File: src/rtl/poly_synth_dac.sv
// poly_synth_dac: polyphonic square-wave synthesiser with a serial DAC driver.
// NUM_KEYS voices each advance a phase accumulator at every sample tick.
// The accumulator MSB is the voice's square wave. The active voices are
// summed into a DAC_W-bit sample, and that sample is sent as a 32-bit SPI frame.
//
// Ports:
//   clk, rst           system clock, asynchronous active-high reset
//   keys               key pressed = 1, sampled at sample ticks
//   tune_we/sel/inc    write strobe, voice index and new phase increment
//   dac_cs             DAC chip select, active low
//   spi_sck, spi_mosi  SPI clock (idle low) and data (MSB first)
//   dac_clr            DAC clear, active low, held after reset release
//   busy               frame in flight (dac_cs low)
//   overrun            sticky, a sample tick arrived while a frame was busy
module poly_synth_dac #(
  parameter int unsigned        NUM_KEYS    = 4,
  parameter int unsigned        PHASE_W     = 24,
  parameter int unsigned        DAC_W       = 12,
  parameter int unsigned        SAMPLE_DIV  = 1250,
  parameter int unsigned        SCK_DIV     = 4,
  parameter int unsigned        CLR_CYCLES  = 16,
  parameter logic [3:0]         DAC_CMD     = 4'b0011,
  parameter logic [3:0]         DAC_ADDR    = 4'b0000,
  parameter logic [PHASE_W-1:0] DEFAULT_INC = PHASE_W'(5767),
  localparam int unsigned       SEL_W       = (NUM_KEYS > 1) ? $clog2(NUM_KEYS) : 1
) (
  input  logic                clk,
  input  logic                rst,
  input  logic [NUM_KEYS-1:0] keys,
  input  logic                tune_we,
  input  logic [SEL_W-1:0]    tune_sel,
  input  logic [PHASE_W-1:0]  tune_inc,
  output logic                dac_cs,
  output logic                spi_sck,
  output logic                spi_mosi,
  output logic                dac_clr,
  output logic                busy,
  output logic                overrun
);

  localparam int unsigned CNT_W = (SAMPLE_DIV > 1) ? $clog2(SAMPLE_DIV) : 1;
  localparam int unsigned DIV_W = (SCK_DIV > 1) ? $clog2(SCK_DIV) : 1;
  localparam int unsigned CLR_W = (CLR_CYCLES > 1) ? $clog2(CLR_CYCLES) : 1;
  localparam int unsigned POP_W = $clog2(NUM_KEYS + 1);
  localparam int unsigned STEP  = (2 ** DAC_W - 1) / NUM_KEYS;

  typedef enum logic [2:0] {S_INIT, S_IDLE, S_SETUP, S_SHIFT, S_HOLD} state_t;

  state_t               state, state_nxt;
  logic [CLR_W-1:0]     clr_cnt;
  logic [CNT_W-1:0]     cnt;
  logic                 tick, tick_d, start;
  logic [PHASE_W-1:0]   acc  [NUM_KEYS];
  logic [PHASE_W-1:0]   tune [NUM_KEYS];
  logic [NUM_KEYS-1:0]  keys_q;
  logic [POP_W-1:0]     pop;
  logic [DAC_W-1:0]     sample;
  logic [11:0]          samp12;
  logic [31:0]          frame_word;
  logic [31:0]          shreg;
  logic [DIV_W-1:0]     div_cnt;
  logic                 div_last;
  logic [4:0]           bit_cnt;
  logic                 sck_q;

  assign tick     = (state != S_INIT) && (cnt == CNT_W'(SAMPLE_DIV - 1));
  assign div_last = (div_cnt == DIV_W'(SCK_DIV - 1));

  if (DAC_W >= 12) begin : g_wide
    assign samp12 = sample[DAC_W-1 -: 12];
  end else begin : g_narrow
    assign samp12 = {sample, {(12 - DAC_W){1'b0}}};
  end

  assign frame_word = {8'h00, DAC_CMD, DAC_ADDR, samp12, 4'h0};

  // keys_q holds the key state seen at the last tick, so a release on a tick
  // removes the voice from that very sample.
  always_comb begin
    pop = '0;
    for (int unsigned i = 0; i < NUM_KEYS; i++) begin
      pop = pop + POP_W'(keys_q[i] & acc[i][PHASE_W-1]);
    end
  end

  // Tick counter, oscillators, mixer and the start pulse two cycles after a tick.
  always_ff @(posedge clk or posedge rst) begin
    if (rst) begin
      cnt    <= '0;
      tick_d <= 1'b0;
      start  <= 1'b0;
      keys_q <= '0;
      sample <= '0;
      for (int unsigned i = 0; i < NUM_KEYS; i++) begin
        acc[i]  <= '0;
        tune[i] <= DEFAULT_INC << i;
      end
    end else begin
      if (state == S_INIT || tick) cnt <= '0;
      else                         cnt <= cnt + 1'b1;
      tick_d <= tick;
      start  <= tick_d;
      if (tick) begin
        keys_q <= keys;
        for (int unsigned i = 0; i < NUM_KEYS; i++) begin
          acc[i] <= keys[i] ? acc[i] + tune[i] : '0;
        end
      end
      for (int unsigned i = 0; i < NUM_KEYS; i++) begin
        if (tune_we && tune_sel == SEL_W'(i)) tune[i] <= tune_inc;
      end
      if (tick_d) sample <= DAC_W'(32'(pop) * STEP);
    end
  end

  // FSM state register
  always_ff @(posedge clk or posedge rst) begin
    if (rst) state <= S_INIT;
    else     state <= state_nxt;
  end

  // FSM next state
  always_comb begin
    state_nxt = state;
    unique case (state)
      S_INIT:  if (clr_cnt == CLR_W'(CLR_CYCLES - 1)) state_nxt = S_IDLE;
      S_IDLE:  if (start) state_nxt = S_SETUP;
      S_SETUP: if (div_last) state_nxt = S_SHIFT;
      S_SHIFT: if (div_last && !sck_q && bit_cnt == 5'd0) state_nxt = S_HOLD;
      S_HOLD:  if (div_last) state_nxt = S_IDLE;
      default: state_nxt = S_INIT;
    endcase
  end

  // FSM outputs
  always_comb begin
    dac_cs   = 1'b1;
    spi_sck  = 1'b0;
    spi_mosi = 1'b0;
    dac_clr  = 1'b1;
    unique case (state)
      S_INIT:  dac_clr = 1'b0;
      S_SETUP: begin
        dac_cs   = 1'b0;
        spi_mosi = shreg[31];
      end
      S_SHIFT: begin
        dac_cs   = 1'b0;
        spi_sck  = sck_q;
        spi_mosi = shreg[31];
      end
      S_HOLD:  dac_cs = 1'b0;
      default: ;
    endcase
    busy = ~dac_cs;
  end

  // Frame datapath: each bit is one high half-period followed by one low
  // half-period. The shift happens on the falling edge, so mosi is stable
  // across every high window.
  always_ff @(posedge clk or posedge rst) begin
    if (rst) begin
      clr_cnt <= '0;
      div_cnt <= '0;
      bit_cnt <= '0;
      sck_q   <= 1'b0;
      shreg   <= '0;
      overrun <= 1'b0;
    end else begin
      if (state == S_INIT) clr_cnt <= clr_cnt + 1'b1;
      if (state == S_SETUP || state == S_SHIFT || state == S_HOLD)
        div_cnt <= div_last ? '0 : div_cnt + 1'b1;
      else
        div_cnt <= '0;
      if (start) begin
        if (state == S_IDLE) shreg   <= frame_word;
        else                 overrun <= 1'b1;
      end
      if (state == S_SETUP && div_last) begin
        sck_q   <= 1'b1;
        bit_cnt <= 5'd31;
      end
      if (state == S_SHIFT && div_last) begin
        if (sck_q) begin
          sck_q <= 1'b0;
          shreg <= {shreg[30:0], 1'b0};
        end else if (bit_cnt != 5'd0) begin
          sck_q   <= 1'b1;
          bit_cnt <= bit_cnt - 5'd1;
        end
      end
    end
  end

endmodule

File: config.mk
export PLATFORM = asap7
export DESIGN_NAME = poly_synth_dac
export DESIGN_NICKNAME = d
export VERILOG_FILES = /design/src/rtl/poly_synth_dac.sv
export SDC_FILE = /design/constraint.sdc
export NUM_CORES = 1
export LEC_CHECK = 0
export BUFFER_PORTS_ARGS = -buffer_cell BUFx2_ASAP7_75t_R
export CELL_PAD_IN_SITES_DETAIL_PLACEMENT = 0
export CELL_PAD_IN_SITES_GLOBAL_PLACEMENT = 1
export CORE_MARGIN = 0.5
export CORE_UTILIZATION = 30
export CORNER = TC
export DETAILED_ROUTE_END_ITERATION = 12
export HOLD_SLACK_MARGIN = 6.0
export PLACE_DENSITY_LB_ADDON = 0.1
export SLEW_MARGIN = 20
export SYNTH_ARGS = -nofsm -noshare
export SYNTH_HDL_FRONTEND = slang
export SYNTH_SLANG_ARGS = --single-unit
File: constraint.sdc
# times in ps, capacitances in fF
create_clock -name clk -period 1420 [get_ports clk]
set_input_delay 284 -clock clk [delete_from_list [all_inputs] [get_ports clk]]
set_output_delay 284 -clock clk [all_outputs]
set_load 10 [all_outputs]
File: asap7_excerpts/config.mk
# From asap7/config.mk (excerpt)
# A value set with ?= is a default, which the design's own settings replace.
export DONT_USE_CELLS          = *x1p*_ASAP7* *xp*_ASAP7*
export DONT_USE_CELLS          += SDF* ICG*
export IO_PLACER_H             ?= M4
export IO_PLACER_V             ?= M5
export MIN_ROUTING_LAYER       ?= M2
export MIN_CLK_ROUTING_LAYER   ?= M4
export MAX_ROUTING_LAYER       ?= M7
File: asap7_excerpts/tech.lef
# From asap7/lef/asap7_tech_1x_201209.lef (excerpt)
LAYER M2
  TYPE ROUTING ;
  DIRECTION HORIZONTAL ;
  WIDTH 0.018 ;
  PITCH 0.045 0.036 ;
END M2
LAYER M3
  TYPE ROUTING ;
  DIRECTION VERTICAL ;
  PITCH 0.036 ;
  WIDTH 0.018 ;
END M3
LAYER M4
  TYPE ROUTING ;
  DIRECTION HORIZONTAL ;
  PITCH 0.048 ;
  WIDTH 0.024 ;
END M4
LAYER M5
  TYPE ROUTING ;
  DIRECTION VERTICAL ;
  PITCH 0.048 ;
  WIDTH 0.024 ;
END M5
LAYER M6
  TYPE ROUTING ;
  DIRECTION HORIZONTAL ;
  PITCH 0.064 ;
  WIDTH 0.032 ;
END M6
LAYER M7
  TYPE ROUTING ;
  DIRECTION VERTICAL ;
  PITCH 0.064 ;
  WIDTH 0.032 ;
  TYPE ROUTING ;
  DIRECTION VERTICAL ;
END M7
# From asap7/lef/asap7sc7p5t_28_R_1x_220121a.lef (excerpt)
SITE asap7sc7p5t
  CLASS CORE ;
  SIZE 0.054 BY 0.270 ;
END asap7sc7p5t
File: asap7_excerpts/setRC.tcl
# From asap7/setRC.tcl (excerpt)
# Resistance in kohm and capacitance in fF, per um of wire. Final timing uses extracted values instead.
set_layer_rc -layer M2 -resistance 4.62311E-02 -capacitance 1.84542E-01
set_layer_rc -layer M3 -resistance 3.63251E-02 -capacitance 1.53955E-01
set_layer_rc -layer M4 -resistance 2.03083E-02 -capacitance 1.89434E-01
set_layer_rc -layer M5 -resistance 1.93005E-02 -capacitance 1.71593E-01
set_layer_rc -layer M6 -resistance 1.18619E-02 -capacitance 1.76146E-01
set_layer_rc -layer M7 -resistance 1.25311E-02 -capacitance 1.47030E-01
set_wire_rc -signal -resistance 3.23151E-02 -capacitance 1.73323E-01
set_wire_rc -clock -resistance 5.13971E-02 -capacitance 1.44549E-01
File: asap7_excerpts/cells.lib
/* Excerpt of the cell library that the flow read, with its values unchanged. Cells: for some kinds
   of gate, the type with the most instances after synthesis. It also covers part of the worst setup
   path after layout. Some of that path's arcs have their delay table, in full. The other tables are
   samples, cut to their first index points. All files have the units and conditions of the first.
   Everything else is left out. */
/* asap7/lib/NLDM/asap7sc7p5t_INVBUF_RVT_TT_nldm_220122.lib.gz */
library (asap7sc7p5t_INVBUF_RVT_TT_nldm_211120) {
  delay_model : table_lookup;
  capacitive_load_unit (1,ff);
  leakage_power_unit : "1pW";
  time_unit : "1ps";
  voltage_unit : "1V";
  nom_temperature : 25;
  nom_voltage : 0.7;
  operating_conditions (PVT_0P7V_25C) {
    process : 1;
    temperature : 25;
    voltage : 0.7;
  }
  lu_table_template (delay_template_7x7_x1) {
    variable_1 : input_net_transition;
    variable_2 : total_output_net_capacitance;
  }
  cell (INVx3_ASAP7_75t_R) {
    area : 0.0729;
    pin (Y) {
      direction : output;
      function : "!A";
      max_capacitance : 92.16;
      timing () {
        related_pin : "A";
        timing_sense : negative_unate;
        timing_type : combinational;
        cell_fall (delay_template_7x7_x1) {
          index_1 ("5, 10, 20, 40, 80, 160, 320");
          index_2 ("1.44, 2.88, 5.76, 11.52, 23.04, 46.08, 92.16");
          values ( \
            "5.02483, 6.60537, 9.76791, 16.0529, 28.5313, 53.49, 103.442", \
            "6.43062, 8.34563, 11.4836, 17.7814, 30.2874, 55.1746, 105.261", \
            "8.38607, 10.9878, 14.9703, 21.4408, 33.7908, 58.6813, 108.671", \
            "10.9016, 14.5221, 19.9901, 28.1584, 40.9919, 65.9456, 115.663", \
            "14.0775, 19.1248, 26.7309, 38.0251, 54.6368, 79.9239, 129.536", \
            "18.0532, 24.9279, 35.4328, 51.2369, 74.2073, 107.778, 158.647", \
            "22.4354, 31.8208, 46.311, 68.1924, 99.9926, 145.174, 213.178" \
          );
        }
      }
    }
    pin (A) {
      direction : input;
      capacitance : 1.76686;
    }
  }
}
/* asap7/lib/NLDM/asap7sc7p5t_OA_RVT_TT_nldm_211120.lib.gz */
library (asap7sc7p5t_OA_RVT_TT_nldm_211120) {
  power_lut_template (power_template_7x7_x1) {
    variable_1 : input_transition_time;
    variable_2 : total_output_net_capacitance;
  }
  cell (OA21x2_ASAP7_75t_R) {
    area : 0.10206;
    leakage_power () {
      value : 177.822;
    }
    pin (Y) {
      direction : output;
      function : "(A1 * B) + (A2 * B)";
      max_capacitance : 92.16;
      internal_power () {
        related_pin : "B";
        when : "(!A1 * A2)";
        rise_power (power_template_7x7_x1) {
          index_1 ("5, 10");
          index_2 ("1.44, 2.88, 5.76");
          values ( \
            "0.171632, 0.179926, 0.188341", \
            "0.167973, 0.176017, 0.184647" \
          );
        }
      }
    }
    pin (A1) {
      direction : input;
      capacitance : 0.554684;
    }
    pin (A2) {
      direction : input;
      capacitance : 0.584891;
    }
    pin (B) {
      direction : input;
      capacitance : 0.572654;
    }
  }
}
/* asap7/lib/NLDM/asap7sc7p5t_SEQ_RVT_TT_nldm_220123.lib */
library (asap7sc7p5t_SEQ_RVT_TT_nldm_220123) {
  power_lut_template (passive_power_template_7x1) {
    variable_1 : input_transition_time;
  }
  cell (DFFASRHQNx1_ASAP7_75t_R) {
    area : 0.37908;
    leakage_power () {
      value : 288.555;
    }
    pin (QN) {
      direction : output;
      function : "IQN";
      max_capacitance : 46.08;
    }
    pin (CLK) {
      direction : input;
      capacitance : 0.462899;
      internal_power () {
        when : "(!D * !RESETN * !SETN * !QN)";
        rise_power (passive_power_template_7x1) {
          index_1 ("5, 10, 20");
          values ( \
            "0.267014, 0.264108, 0.259228" \
          );
        }
      }
    }
    pin (D) {
      direction : input;
      capacitance : 0.561679;
    }
    pin (RESETN) {
      direction : input;
      capacitance : 0.73979;
    }
    pin (SETN) {
      direction : input;
      capacitance : 1.07945;
    }
    ff (IQN,IQNN) {
      clear : "!SETN";
      clocked_on : "CLK";
      next_state : "!D";
      preset : "!RESETN";
    }
  }
}
/* asap7/lib/NLDM/asap7sc7p5t_SIMPLE_RVT_TT_nldm_211120.lib.gz */
library (asap7sc7p5t_SIMPLE_RVT_TT_nldm_211120) {
  lu_table_template (delay_template_7x7_x1) {
    variable_1 : input_net_transition;
    variable_2 : total_output_net_capacitance;
  }
  cell (AND4x1_ASAP7_75t_R) {
    area : 0.10206;
    pin (Y) {
      direction : output;
      function : "(A * B * C * D)";
      max_capacitance : 46.08;
      timing () {
        related_pin : "D";
        timing_sense : positive_unate;
        timing_type : combinational;
        cell_fall (delay_template_7x7_x1) {
          index_1 ("5, 10, 20, 40, 80, 160, 320");
          index_2 ("0.72, 1.44, 2.88, 5.76, 11.52, 23.04, 46.08");
          values ( \
            "15.9667, 18.724, 23.6997, 33.2189, 51.9858, 89.3761, 164.014", \
            "17.7459, 20.509, 25.4792, 35.0057, 53.7801, 91.169, 165.809", \
            "21.4189, 24.1359, 29.1128, 38.6305, 57.4073, 94.7998, 169.442", \
            "27.3522, 30.1761, 35.2053, 44.7367, 63.535, 100.932, 175.578", \
            "35.3536, 38.3396, 43.4464, 53.0912, 71.9501, 109.356, 183.979", \
            "46.1937, 49.467, 54.837, 64.4967, 83.3418, 120.844, 195.547", \
            "60.5173, 64.2591, 70.095, 79.9911, 98.8349, 136.101, 210.823" \
          );
        }
      }
    }
    pin (A) {
      direction : input;
      capacitance : 0.59462;
    }
    pin (B) {
      direction : input;
      capacitance : 0.552521;
    }
    pin (C) {
      direction : input;
      capacitance : 0.549304;
    }
    pin (D) {
      direction : input;
      capacitance : 0.567779;
    }
  }
  cell (NAND2x1_ASAP7_75t_R) {
    area : 0.08748;
    leakage_power () {
      value : 91.2355;
    }
    pin (Y) {
      direction : output;
      function : "(!A) + (!B)";
      max_capacitance : 46.08;
    }
    pin (A) {
      direction : input;
      capacitance : 0.990183;
    }
    pin (B) {
      direction : input;
      capacitance : 0.990331;
    }
  }
  cell (NAND3x1_ASAP7_75t_R) {
    area : 0.16038;
    pin (Y) {
      direction : output;
      function : "(!A) + (!B) + (!C)";
      max_capacitance : 46.08;
      timing () {
        related_pin : "A";
        timing_sense : negative_unate;
        timing_type : combinational;
        cell_fall (delay_template_7x7_x1) {
          index_1 ("5, 10, 20, 40, 80, 160, 320");
          index_2 ("0.72, 1.44, 2.88, 5.76, 11.52, 23.04, 46.08");
          values ( \
            "7.00636, 9.10444, 13.1814, 21.2321, 37.3035, 69.4216, 133.634", \
            "8.51117, 10.5822, 14.6369, 22.7354, 38.8542, 70.974, 135.207", \
            "10.548, 13.2876, 17.7969, 25.8329, 41.9126, 73.9065, 138.127", \
            "13.0771, 16.8545, 22.8364, 32.2364, 48.2353, 80.3468, 144.316", \
            "15.7842, 20.8201, 29.0211, 41.6064, 60.9784, 93.1158, 156.771", \
            "18.0576, 25.0637, 36.195, 53.3133, 79.241, 117.729, 181.637", \
            "19.0048, 28.351, 43.2832, 66.4655, 101.282, 153.941, 232.671" \
          );
        }
      }
    }
    pin (A) {
      direction : input;
      capacitance : 1.29358;
    }
    pin (B) {
      direction : input;
      capacitance : 1.26033;
    }
    pin (C) {
      direction : input;
      capacitance : 1.208;
    }
  }
}
# == Cells and area after synthesis, for the excerpt's cell types ==
# synth_cells_by_type
cell,count,area_um2
DFFASRHQNx1,262,99.319
OA21x2,229,23.372
NAND2x1,176,15.396
AND4x1,32,3.266
NAND3x1,12,1.925
INVx3,1,0.073
types not in the excerpt (40),1236,135.667
all cells,1948,279.017

# == Slew, load and delay along the final worst setup path ==
# With extracted wires. A load is pins plus wire; the timer also models wire resistance, so a delay can differ from the table's value at that load.
# layout_path_start
path_kind,register to register
launch_clk_at_ps,89.2
# layout_path_arcs
cell,arc,edges,wire_delay_in_ps,input_slew_ps,load_cap_fF,arc_delay_ps
DFFASRHQNx1,CLK to QN,rise to rise,0.0,14.3,8.23,92.3
NAND3x1,A to Y,rise to fall,0.8,86.9,8.30,50.7
AND4x1,D to Y,fall to fall,1.8,73.3,4.90,48.4
NAND2x2,A to Y,fall to rise,0.5,39.0,40.60,92.4
INVx3,A to Y,rise to fall,14.5,207.8,14.74,62.5
NAND2x1,B to Y,fall to rise,1.9,80.7,23.26,124.0
NOR2x1,A to Y,rise to fall,2.4,224.6,0.55,36.2
AO221x1,B1 to Y,fall to fall,0.0,39.2,0.65,36.0
OR3x1,B to Y,fall to fall,0.0,11.8,0.59,28.4
# layout_path_end
arrival_ps,682.3
t_required_ps,1499.4
path_slack_ps,817.1

==> out/results.tsv <==
stage	metric	value	unit
sta	measured slew at the worst slew-check pin	225	ps
drt	post-DR wirelength/cell	2.66	um
final_layout	Design Area, Final	299	um2
synth	post-synth top area share	0.356	
floorplan	Die H	31.5	um
clocking	Root Buffer	BUFx8	
final_layout	area of the multi-input gates	165	um2
drt	detailed-route DRC error count	0	
synth	Post-synth ARST share	1.00	
synth	Area contributors post-synth	DFFASRHQNx1, OA21x2, XOR2x2	
synth	syn_area_per_cell	0.143	um2
drt	DR top layer	M5	
sta	Max Clock Skew	8.86	ps
drt	via-per-instance ratio	7.42	
sta	fin crit period	603	ps
hold_path	worst hold path depth	1	
synth	register bit count reported by yosys	262	
power	Tot Pwr	572	uW
sta	Max Freq	1660	MHz
sta	PnR worst setup slack	817	ps
worst_setup_path	Crit. End Element	register	
clocking	Clock Sinks	262	
final_layout	final net count	2183	
clocking	hold-fix buffers at CTS	0	
sta	Slew headroom	0.298	
global_route	first-pass GRT wire length	9720	um
final_layout	FF/Latch Area	99.3	um2
power	pwr/cell area	1910	nW/um2
synth	post-synth cell types	46	
hold_path	worst hold path type	register to register	
placed_design	# port buffers	38	
synth	most frequent cell after synthesis	DFFASRHQNx1	
sta	unrepaired setup endpoints after global routing	no	
drt	TritonRoute pass-1 iters	4	
clocking	H-Tree Level Count	1	
status	outcome	finished, final reports clean	
clocking	Clk Latency, worst-skew pair	91	ps
clocking	CTS Buf Count	19	
drt	WL M4	276	um
clocking	clock buffer depth	3	
placed_design	Placer Congestion	0.544	
floorplan	die width	31.5	um
sta	# setup viols final	0	
drt	Vias	18089	
global_route	GR Overflow Total	0	
synth	most frequent cells after synthesis	DFFASRHQNx1, OA21x2, NAND2x1, OAI21x1, XOR2x2	
worst_setup_path	CP Class	register to register	
synth	Synth Instances	1948	
final_layout	Layout Area Growth over Synthesis	7.30	%
worst_setup_path	Critical Path RT	1499	ps
placed_design	area post-placement	292	um2
worst_setup_path	CP arrival	682	ps
drt	Routed WL	6480	um
floorplan	core area	921	um2
drt	M2 WL	2950	um
final_layout	fin util	0.325	
sta	Slew Viols, Final	0	
final_layout	fill cell count	4419	
global_route	largest net degree at the start of global routing	92	
global_route	vias in the first global route	16515	
synth	Synth area leader	DFFASRHQNx1	
drt	DRT iter0 DRCs	364	
placed_design	worst slack at placement	825	ps
job	max cap viols	0	
floorplan	Die ar.	992	um2
worst_setup_path	CP Launch Type	register	
synth	Mapped Area	279	um2
floorplan	IO Pins	39	
sta	ratio of final minimum period to clock period	0.425	
drt	Routed Antenna Nets	0	
placed_design	dpl hpwl	4530	um
synth	top_reg_cell synth	DFFASRHQNx1	
clocking	CTS clk-pin slew, worst paths	14	ps
sta	TNS Setup	0	ps
clocking	post-CTS resize count	0	
final_layout	n_diodes	0	
final_layout	share of layout cells above drive strength 1	0.376	
global_route	GR Util All Layers	0.0776	
synth	YS warnings	1	
power	worst vdd ir	0.000817	V
clocking	postcts setup bufs	0	
worst_setup_path	crit path max fanout	41	
power	Static Leakage	0.233	uW
floorplan	FP Rows	112	
sta	Hold Violations, Final	0	
floorplan	initial cell density of the core	0.303	
worst_setup_path	path depth of the worst reg2reg path	8	
synth	sequential fraction of the synthesis area	0.356	
clocking	CTS tree	done	
drt	M3 WL	3170	um
## area by class of cell
cell class	instances	area share
well taps	281	0.0274
inverters	97	0.0144
clock inverters	6	0.00170
tie cells	262	0.0383
multi-input cells	1453	0.551
clock buffers	26	0.0222
repair buffers	50	0.0137
flip-flops and latches	262	0.332
## metal layers
metal  up-vias  GRT usage
M6           0          0
M5           0    0.00829
M4          46     0.0136
M3         463      0.158
M7           -          0
M2       10790      0.197
M1        6790          -
## report_power, final
part | internal [uW] | switching, uW
Clock | 99.0 | 87.0
Combinational | 96.9 | 86.4
Sequential | 171 | 31.1
## cells in the final DEF, fill, tap and decap left out, drive strengths merged, types with 50 or more instances in the layout
cell type  instances
DFFASRHQN        262
TIEHI            262
OA21             229
NAND2            180
OAI21            131
XOR2             107
INV              103
AND2              95
XNOR2             88
AO21              81
OR2               79
BUF               76
MAJ               71
OR3               62
AND3              51
NOR2              50
## registers in the layout, indices dropped and copies added (netlist names), 2 cells and up
name / count
tune: 96
samp12: 5
state: 3
acc: 96
div_cnt: 2
clr_cnt: 4
keys_q: 4
shreg: 32
cnt: 11
bit_cnt: 5
## cells by family (layout without fill, tap and decap cells)
kind of cell    after synthesis  in the layout  share of synthesized area
simple gates                593            593                      0.195
xor+xnor                    195            195                      0.113
other cells                   1            262                   0.000157
fa+ha+maj                    76             76                     0.0370
buf+inv                     232            179                     0.0531
compound gates              589            589                      0.246
flops                       262            262                      0.356
## final timing paths
check / startpoint / to / slack (ps)
worst max-delay path: state[2]$_DFFE_PP0P_ / acc[23]$_DFFE_PP0P_ / 817
worst min-delay path: shreg[24]$_DFF_PP0_ / shreg[25]$_DFF_PP0_ / 52
worst max register to register: state[2]$_DFFE_PP0P_ / acc[23]$_DFFE_PP0P_ / 817
worst min register to register: shreg[24]$_DFF_PP0_ / shreg[25]$_DFF_PP0_ / 52
max in group asynchronous: rst / tune[35]$_DFFE_PP1P_ / 932
min in group asynchronous: rst / bit_cnt[2]$_DFF_PP0_ / 210
## metrics by stage
stage          cells  hold WS [ps]
6_report        2437          51.6
5_1_grt         2437          52.9
4_1_cts         2437          49.7
3_5_place_dp    2405          55.5
3_3_place_gp    2403          55.2
2_1_floorplan   2209          53.8
## worst max-delay path: stages, from the launching register on
cell and delay, ps:
DFFASRHQNx1 92, NAND3x1 51, AND4x1 48, NAND2x2 92, INVx3 63, NAND2x1 124
NOR2x1 36, AO221x1 36, OR3x1 28
(Power assumes the default switching activity.)
